`src/rtl/conv1d_param_coprocessor.sv`:
```
// conv1d_param_coprocessor: full linear 1D convolution Z = X * Y (unsigned).
// X and Y come from external synchronous-read RAMs (1-cycle latency).
// Each result is written to an external Z RAM.
// Optional macro CONV_SATURATION_EN clamps dataZ at 2^DATA_WIDTH_Z-1.
// Without it, dataZ is the truncated accumulator.
module conv1d_param_coprocessor #(
  parameter int DATA_WIDTH_X = 8,
  parameter int ADDR_WIDTH_X = 5,
  parameter int DATA_WIDTH_Y = 8,
  parameter int ADDR_WIDTH_Y = 5,
  parameter int DATA_WIDTH_Z = 16,
  parameter int ADDR_WIDTH_Z = 6
) (
  input  logic                    clk,
  input  logic                    rst,
  input  logic                    start,
  input  logic [ADDR_WIDTH_X-1:0] sizeX,
  input  logic [ADDR_WIDTH_Y-1:0] sizeY,
  input  logic [DATA_WIDTH_X-1:0] dataX,
  input  logic [DATA_WIDTH_Y-1:0] dataY,
  output logic [ADDR_WIDTH_X-1:0] memX_addr,
  output logic [ADDR_WIDTH_Y-1:0] memY_addr,
  output logic [DATA_WIDTH_Z-1:0] dataZ,
  output logic [ADDR_WIDTH_Z-1:0] memZ_addr,
  output logic                    writeZ,
  output logic                    busy,
  output logic                    done,
  output logic                    err
);
  localparam int PW = DATA_WIDTH_X + DATA_WIDTH_Y;
  localparam int AW = PW + ADDR_WIDTH_X;
  localparam int MW = (ADDR_WIDTH_X > ADDR_WIDTH_Y) ? ADDR_WIDTH_X : ADDR_WIDTH_Y;
  // Index width is wide enough for L and for the Z RAM depth 2^ADDR_WIDTH_Z.
  localparam int CW = ((MW > ADDR_WIDTH_Z) ? MW : ADDR_WIDTH_Z) + 2;
  localparam logic [CW-1:0] Z_DEPTH = {{(CW-1){1'b0}}, 1'b1} << ADDR_WIDTH_Z;

  typedef enum logic [2:0] {IDLE, CHECK, FETCH, DRAIN, WRITE, DONE} state_t;

  state_t        state;
  logic          prevStart;
  logic [CW-1:0] szX, szY, n, k, kEnd;
  logic [CW-1:0] len, nNext;
  logic [AW-1:0] acc, accNext;
  logic [PW-1:0] prod;
  logic          firstTerm, termVld, termFirst;
  logic [DATA_WIDTH_Z-1:0] zVal;

  // First and last kernel index that overlaps the signal for output nv.
  function automatic logic [CW-1:0] kLo(input logic [CW-1:0] nv, input logic [CW-1:0] sy);
    return (nv >= sy) ? nv - sy + 1'b1 : '0;
  endfunction
  function automatic logic [CW-1:0] kHi(input logic [CW-1:0] nv, input logic [CW-1:0] sx);
    return (nv < sx) ? nv : sx - 1'b1;
  endfunction

  assign len   = szX + szY - 1'b1;
  assign nNext = n + 1'b1;
  assign prod  = {{DATA_WIDTH_Y{1'b0}}, dataX} * {{DATA_WIDTH_X{1'b0}}, dataY};
  // The RAM data for a term arrives one cycle after its address.
  // termFirst restarts the sum for a new output.
  assign accNext = (termFirst ? '0 : acc) + {{ADDR_WIDTH_X{1'b0}}, prod};

`ifdef CONV_SATURATION_EN
  localparam int EW = (AW > DATA_WIDTH_Z) ? AW : DATA_WIDTH_Z;
  logic [EW-1:0] accExt, zMax;
  assign accExt = EW'(accNext);
  assign zMax   = EW'({DATA_WIDTH_Z{1'b1}});
  assign zVal   = (accExt > zMax) ? '1 : DATA_WIDTH_Z'(accExt);
`else
  assign zVal   = DATA_WIDTH_Z'(accNext);
`endif

  // Control FSM with registered outputs, address generation and accumulation.
  always_ff @(posedge clk) begin
    if (rst) begin
      state     <= IDLE;
      prevStart <= 1'b0;
      busy      <= 1'b0;
      done      <= 1'b0;
      err       <= 1'b0;
      writeZ    <= 1'b0;
      memX_addr <= '0;
      memY_addr <= '0;
      memZ_addr <= '0;
      dataZ     <= '0;
      szX       <= '0;
      szY       <= '0;
      n         <= '0;
      k         <= '0;
      kEnd      <= '0;
      acc       <= '0;
      firstTerm <= 1'b0;
      termVld   <= 1'b0;
      termFirst <= 1'b0;
    end else begin
      prevStart <= start;
      done      <= 1'b0;
      writeZ    <= 1'b0;
      termVld   <= 1'b0;
      if (termVld) acc <= accNext;
      case (state)
        IDLE: if (start && !prevStart) begin
          state <= CHECK;
          busy  <= 1'b1;
          err   <= 1'b0;
          szX   <= CW'(sizeX);
          szY   <= CW'(sizeY);
        end
        CHECK: begin
          if (szX == '0 || szY == '0) begin
            state <= DONE;
            busy  <= 1'b0;
            done  <= 1'b1;
          end else if (len > Z_DEPTH) begin
            state <= DONE;
            busy  <= 1'b0;
            done  <= 1'b1;
            err   <= 1'b1;
          end else begin
            n         <= '0;
            k         <= '0;
            kEnd      <= '0;
            memX_addr <= '0;
            memY_addr <= '0;
            firstTerm <= 1'b1;
            state     <= FETCH;
          end
        end
        FETCH: begin
          termVld   <= 1'b1;
          termFirst <= firstTerm;
          firstTerm <= 1'b0;
          if (k == kEnd) begin
            state <= DRAIN;
          end else begin
            k         <= k + 1'b1;
            memX_addr <= ADDR_WIDTH_X'(k + 1'b1);
            memY_addr <= memY_addr - 1'b1;
          end
        end
        DRAIN: begin
          state     <= WRITE;
          writeZ    <= 1'b1;
          memZ_addr <= ADDR_WIDTH_Z'(n);
          dataZ     <= zVal;
        end
        WRITE: begin
          if (n == len - 1'b1) begin
            state <= DONE;
            busy  <= 1'b0;
            done  <= 1'b1;
          end else begin
            n         <= nNext;
            k         <= kLo(nNext, szY);
            kEnd      <= kHi(nNext, szX);
            memX_addr <= ADDR_WIDTH_X'(kLo(nNext, szY));
            memY_addr <= ADDR_WIDTH_Y'(nNext - kLo(nNext, szY));
            firstTerm <= 1'b1;
            state     <= FETCH;
          end
        end
        DONE:    state <= IDLE;
        default: state <= IDLE;
      endcase
    end
  end
endmodule

```
`config.mk`:
```
export PLATFORM = asap7
export DESIGN_NAME = conv1d_param_coprocessor
export DESIGN_NICKNAME = d
export VERILOG_FILES = /design/src/rtl/conv1d_param_coprocessor.sv
export SDC_FILE = /design/constraint.sdc
export NUM_CORES = 1
export LEC_CHECK = 0
export ABC_CLOCK_PERIOD_IN_PS = 890
export BUFFER_PORTS_ARGS = -buffer_cell BUFx2_ASAP7_75t_R
export CAP_MARGIN = 15
export CORE_MARGIN = 2
export CORE_UTILIZATION = 40
export CORNER = TC
export CTS_CLUSTER_SIZE = 40
export DETAILED_ROUTE_END_ITERATION = 10
export SKIP_LAST_GASP = 1
export SLEW_MARGIN = 20
export SYNTH_ARGS = -nofsm -noshare
export SYNTH_HDL_FRONTEND = slang
export SYNTH_SLANG_ARGS = --single-unit
```
`constraint.sdc`:
```
# times in ps, capacitances in fF
create_clock -name clk -period 890 [get_ports clk]
set_input_delay 89 -clock clk [delete_from_list [all_inputs] [get_ports clk]]
set_output_delay 89 -clock clk [all_outputs]
set_load 0.5 [all_outputs]
```
==> results of run 1 <==
[cell families after synthesis]
logic type      after synthesis  synth area share (%)
simple gates                304                  24.2
flops                        86                  22.1
xor+xnor                     91                  12.8
buf+inv                     209                  9.90
fa+ha+maj                    70                  11.6
compound gates              190                  19.4
[state kept, by name, summed over array words and instances (netlist names), 3 cells and up]
name       cells
szX            5
szY            5
state          3
n              8
kEnd           6
acc           16
memX_addr      4
dataZ         16
k              4
memY_addr      5
memZ_addr      6
[worst max-delay path by stage]
stage,start,end,slack [ps],cells past startpoint
after floorplan,termFirst,acc[14],200,20
after global placement,dataY[0],dataZ[14],167,19
after detailed placement,dataY[1],dataZ[14],161,19
after CTS,szY[1],szX[3],166,14
after global routing,szY[1],szX[4],136,14
final,szY[1],szX[4],162,14
[layer usage]
layer	track usage, %	part of all wire, %	wire length, um
M5	1.25	2.2	50
M2	15.1	42	959
M6	0	0	0
M4	1.87	7.6	172
M7	0	0	0
M3	12.4	48	1090
[worst max-delay path: stages, from the launching register on]
cell,delay (ps)
DFFHQNx1,85
XOR2x2,50
AO21x1,28
FAx1,29
FAx1,95
INVx1,24
OR4x1,46
FAx1,54
XOR2x2,33
OR4x1,37
OR4x1,49
OA21x2,30
OR3x1,87
NAND2x1,29
OA211x2,31
[final cells by class]
cell class                      instances  share of cell area [%]
Multi-Input combinational cell        655                    63.9
Sequential cell                        86                    20.7
Inverter                              149                    5.41
Timing Repair Buffer                   71                    4.82
Tap cell                              122                    2.94
Clock buffer                           15                    2.10
Clock inverter                          1                  0.0843
[metrics by stage]
step | cells | utilization [%] | setup slack [ps] | power, mW
CTS | 1097 | 43.6 | 166 | 0.822
detailed placement | 1081 | 42.6 | 161 | 0.725
global route | 1099 | 43.8 | 136 | 0.853
finish | 1099 | 43.8 | 162 | 0.818
global placement | 1077 | 42.4 | 167 | 0.723
floorplan | 950 | - | 200 | 0.682
[power groups by stage]
stage / registers (mW) / logic, mW / clock network [mW]
floorplan: 0.167 / 0.515 / 0
global placement: 0.187 / 0.536 / 0
detailed placement: 0.186 / 0.539 / 0
CTS: 0.180 / 0.541 / 0.101
global route: 0.182 / 0.567 / 0.104
finish: 0.180 / 0.539 / 0.0992
[synthesized netlist by cell type (all sizes together)]
cell / number
INV: 149
AND2: 98
DFFHQN: 86
NAND2: 76
XNOR2: 68
BUF: 60
OA211: 58
FA: 55
OA21: 39
NOR2: 35
AO21: 30
AND3: 27
OR2: 23
XOR2: 23
OR3: 18
AOI21: 16
MAJ: 15
AO32: 13
OR4: 11
AO221: 8
OAI21: 8
AND4: 6
AOI211: 6
NOR3: 4
OA22: 4
AND5: 3
OA31: 3
AO211: 2
AO22: 2
NAND3: 2
OAI22: 1
OR5: 1
==> impl_results.md, run 1 <==
* Post-cts hold buffer count at 0
* Unrepaired setup endpoints after global routing: false
* Largest cells by area after synthesis: DFFHQNx1, FAx1, XNOR2x2
* Total GRT Usage at 6.31%
* Final hold vios at 0
* Min Hold Slack at 45.3 ps
* 1st-pass router iterations at 4
* R2R depth at 14
* Vias per inst at 6.97
* Crit. End Element: flop
* Synth top area share at 22.1%
* Reg2Reg Setup Slack at 162 ps
* Routed WL at 2270 um
* Cts bufs inserted at 9
* Setup CP Type: flop to flop
* Worst slew pin tran at 174 ps
* Min cycle time layout at 728 ps
* Final Cycle Share at 81.8%
* Startpoint Class: flop
* Global-route wire length before repair at 3590 um
* CTS resizes at 0
* Post-DR wirelength/cell at 2.07 um
* Syn nets at 1034
* DIE AREA at 435 um^2
* Clk sinks at 86
* Total grt overflow at 0
* Status: complete, no violations
* WHS Path Cells at 2
* Final setup fails at 0
* Ports at 65
* FF-to-FF End: szX[4]
* Reg area at 25.1 um^2
* Layout cell share with drive strength beyond 1 at 43.1%
* VDD IR max at 1.95 mV
* Yosys warns at 1
* Hpwl dp at 1800 um
* Slew margin rel. at 45.7%
* Standard-cell rows at 61
* FILL cells at 1446
* Total Nets Final at 1056
* Worst min path class: input pin to flop
* Commonest non-fill, non-tap cell in the layout: INVx1
* Syn Area/Cell at 0.120 um^2
* Data required, critical path at 943 ps
* Clock Tree Buf Depth at 2
* Setup Buffers After CTS at 0
* Via count at 7664
* Most frequent cells in the layout: INVx1, AND2x2, DFFHQNx1
* Combinational power share at 65.9%
* Internal power at 0.483 mW
* Synth Register Bits at 86
* Synth unique cells at 38
* Mapped Area at 114 um^2
* Top fanout value on the critical path at 21
* Clock-pin slew on the worst setup and hold paths at 26 ps
* Buffers on Ports at 64
* Core area at 277 um^2
* CTS tree: done
* Largest net degree at the start of global routing at 73
* Share of total power in sequential cells at 22.0%
* Worst path arrival time at 780 ps
* Multi-input logic area at 77.4 um^2
* Diodes inserted at 0
* FMAX at 1.37 GHz
* CTS root buf: BUFx4
* Seq/Total Area, Yosys at 22.1%
* Placer Congestion at 0.553
* Final ANT Viol Nets at 0
* Area leader, netlist: DFFHQNx1
* Total of max-cap violations at 0
* Placement-stage cell area at 118 um^2
* Die height at 20.9 um
* DRC violations left at 0
* Max Slew Vio Count at 0
* Initial DRC count at 142
* DIE WIDTH at 20.9 um
* Worst r2r src: szY[1]
* Clock Latency Late Sink at 66 ps
* Initial Util at 41.1%
* Cell count after synthesis at 950
* Final Cell Area at 121 um^2
* Leak at 107 nW
* Switching share of power at 41.0%
* Hold path start: start
* Clock power frac at 12.1%
* Number of H-tree levels at 3
* Switch Pwr at 0.335 mW
* Pwr/cell area at 6760 nW/um^2
* Via count of the first global-routing pass at 6953
* Synth-to-Final Area Change at 6.44%
* Layout Skew at 3.87 ps
* Hold endpoint: prevStart
* Setup TNS at 0 ps
Note: power is estimated with default switching activity, not from simulation.
==> run 2: changes to the inputs <==
Settings changed: ABC_AREA set to 1, ABC_CLOCK_PERIOD_IN_PS 890 to 700.
Clock period 890 ps to 700 ps, I/O delays scaled along.
==> run 2 against run 1 <==
Effect of this change:
- register-to-register slack worse by 110 ps
- sequential power is 21% higher
- synthesized cell count is 6.3% higher
- combinational power is 36% higher
==> impl_results.md, run 2 <==
* Crit. End Element: flop
* Clock Tree Buf Depth at 2 (unchanged)
* Max Slew Vio Count at 0 (unchanged)
* Clock-pin slew on the worst setup and hold paths at 30 ps (+4 ps)
* Multi-input logic area at 78.0 um^2 (+0.85%)
* Initial DRC count at 168 (+18%)
* Min Hold Slack at 21.9 ps (-23.4 ps)
* Routed WL at 2190 um (-3.6%)
* Total grt overflow at 0 (unchanged)
* Setup CP Type: flop to flop
* DIE AREA at 440 um^2 (+1.2%)
* Fraction of registers with async set/reset at 0% (unchanged)
* Placed cell count at 1163 (+7.6%)
* Via count at 7526 (-1.8%)
* Standard-cell rows at 62 (+1.6%)
* Clk sinks at 86 (unchanged)
* Core area at 283 um^2 (+2.3%)
* Layout Skew at 5.92 ps (+2.05 ps)
* Final setup fails at 0 (unchanged)
* FMAX at 1.54 GHz (+12%)
* Largest cells by area after synthesis: DFFHQNx1, FAx1, XOR2x2
* Final ANT Viol Nets at 0 (unchanged)
* Unrepaired setup endpoints after global routing: false
* Post-place setup slack at 46.0 ps (-115 ps)
* Hpwl dp at 1850 um (+2.8%)
* Post-cts hold buffer count at 0 (unchanged)
* Synth unique cells at 34 (-11%)
* Compound-Gate Fraction of Synth Area at 22.4% (+3.1 points)
* Total of max-cap violations at 0 (unchanged)
* Synth-to-Final Area Change at 6.88%
* Layout cell share with drive strength beyond 1 at 35.0% (-8.1 points)
* Min cycle time layout at 651 ps (-76.8 ps)
* Placer Congestion at 0.569 (+2.9%)
* Setup Buffers After CTS at 0 (unchanged)
* Share of total power in sequential cells at 20.7% (-1.3 points)
* Main combinational cell family by area after synthesis: simple AND/OR/NAND/NOR gates
* Commonest non-fill, non-tap cell in the layout: INVx1
* R2R depth at 16 (+2)
* Total Nets Final at 1134 (+7.4%)
* Seq/Total Area, Yosys at 21.7% (-0.33 points)
* Data required, critical path at 754 ps (-188 ps)
* Area leader, netlist: DFFHQNx1
* Cell Count, Final, Fillers Out at 1179 (+7.3%)
* Slew margin rel. at 29.8% (-16 points)
* Switching share of power at 46.5% (+5.6 points)
* Util after Layout at 43.6% (-0.15 points)
* Final hold vios at 0 (unchanged)
* Most frequent cells in the layout: INVx1, AND2x2, DFFHQNx1
* Global-route wire length before repair at 3570 um (-0.64%)
* Post-synthesis simple-gate area fraction at 24.6% (+0.33 points)
* Status: complete, no violations
* XOR/XNOR Fraction of Synth Area at 10.9% (-2.0 points)
* Placement-stage cell area at 121 um^2 (+2.6%)
* Syn nets at 1094 (+5.8%)
* Diodes inserted at 0 (unchanged)
* Buffers on Ports at 64 (unchanged)
* CTS root buf: BUFx4
* PnR worst setup slack at 49.0 ps (-113 ps)
* DRC violations left at 0 (unchanged)
* Clock power frac at 9.2% (-2.9 points)
* Vias per inst at 6.38 (-8.5%)
* Synth Register Bits at 86 (unchanged)
* Total GRT Usage at 6.18% (-0.13 points)
* Reg area at 25.1 um^2 (unchanged)
* Worst path arrival time at 705 ps (-75 ps)
* Die height at 21.0 um (+0.61%)
* Setup TNS at 0 ps (unchanged)
* Initial Util at 40.8% (-0.31 points)
* Total Power at 1.05 mW (+28%)
* Largest net degree at the start of global routing at 53 (-27%)
* Final Cycle Share at 93.0% (+11 points)
* Syn Area/Cell at 0.114 um^2 (-4.5%)
* Via count of the first global-routing pass at 7121 (+2.4%)
* Number of H-tree levels at 3 (unchanged)
* WHS Path Cells at 2 (unchanged)
* CTS tree: done
* 1st-pass router iterations at 4 (unchanged)
* Combinational power share at 70.1% (+4.2 points)
* Ys flop type: DFFHQNx1
* Worst slew pin tran at 225 ps (+50.9 ps)
* Cts bufs inserted at 9 (unchanged)
* CTS resizes at 0 (unchanged)
* VDD IR max at 1.96 mV (+0.68%)
* Startpoint Class: flop
* Switch Pwr at 0.488 mW (+45%)
* Worst min path class: input pin to flop
* Count leader, synth: INVx1
* FILL cells at 1508 (+4.3%)
* Yosys warns at 1 (unchanged)
* Internal power at 0.560 mW (+16%)
* Ports at 65 (unchanged)
* Pwr/cell area at 8500 nW/um^2 (+26%)
* Commonest cells post-synth: INVx1, AND2x2, DFFHQNx1, NAND2x1, NOR2x1
* Leak at 106 nW (-1.6%)
* Top flop regs: acc (16), dataZ (16), n (8)
* Mapped Area at 115 um^2 (+1.5%)
* Post-DR wirelength/cell at 1.86 um (-10%)
* Clock Latency Late Sink at 69 ps (+3 ps)
* Final Cell Area at 123 um^2 (+1.9%)
* Synthesized-area fraction occupied by adder cells at 9.73% (-1.9 points)
* DIE WIDTH at 21.0 um (+0.61%)
* Cell count after synthesis at 1010 (+6.3%)
* Top fanout value on the critical path at 11 (-48%)
* Synth top area share at 21.7% (-0.33 points)
run 2: final timing paths:
kind           from   endpoint  slack (ps)
max          szX[1]       n[3]          49
min reg2reg    busy       busy          53
min           start  prevStart          22
max reg2reg  szX[1]       n[3]          49
run 2: logic make-up after synthesis:
logic type | count (synthesis)
and+or+nand+nor | 313
buffers and inverters | 240
adders and majority gates | 55
DFF | 86
AOI/OAI and AO/OA | 238
xor gates and xnor gates | 78
run 2: final cells by class:
type | instances | share of cell area, %
Inverter | 194 | 6.95
Clock buffer | 10 | 0.910
Sequential cell | 86 | 20.3
Multi-Input combinational cell | 684 | 63.2
Clock inverter | 6 | 1.08
Tap cell | 124 | 2.93
Timing Repair Buffer | 75 | 4.56
run 2: metal layers:
metal | vias up | track usage (%) | wire, um
M7 | - | 0 | 0
M6 | 0 | 0 | 0
M5 | 0 | 1.35 | 64
M4 | 56 | 1.48 | 111
M3 | 210 | 13.5 | 1150
M2 | 4189 | 13.4 | 863
M1 | 3071 | - | -
run 2: power groups by stage:
stage / registers, mW / logic (mW) / clock network [mW]
after floorplan: 0.218 / 0.682 / 0
after global placement: 0.224 / 0.739 / 0
after detailed placement: 0.224 / 0.741 / 0
after CTS: 0.217 / 0.743 / 0.0983
after global routing: 0.219 / 0.777 / 0.103
final: 0.217 / 0.735 / 0.0966
run 2: worst max-delay path, stage by stage (launching register included):
cell      delay [ps]
DFFHQNx1          76
XOR2x2            54
AO21x1            24
FAx1              24
FAx1              34
FAx1              59
INVx1             23
NAND2x1           22
FAx1              50
XOR2x2            33
OR4x1             41
AOI21x1           17
NAND3x1           17
OAI21x1           42
NOR2x1            70
NOR2x1            20
OA21x2            25
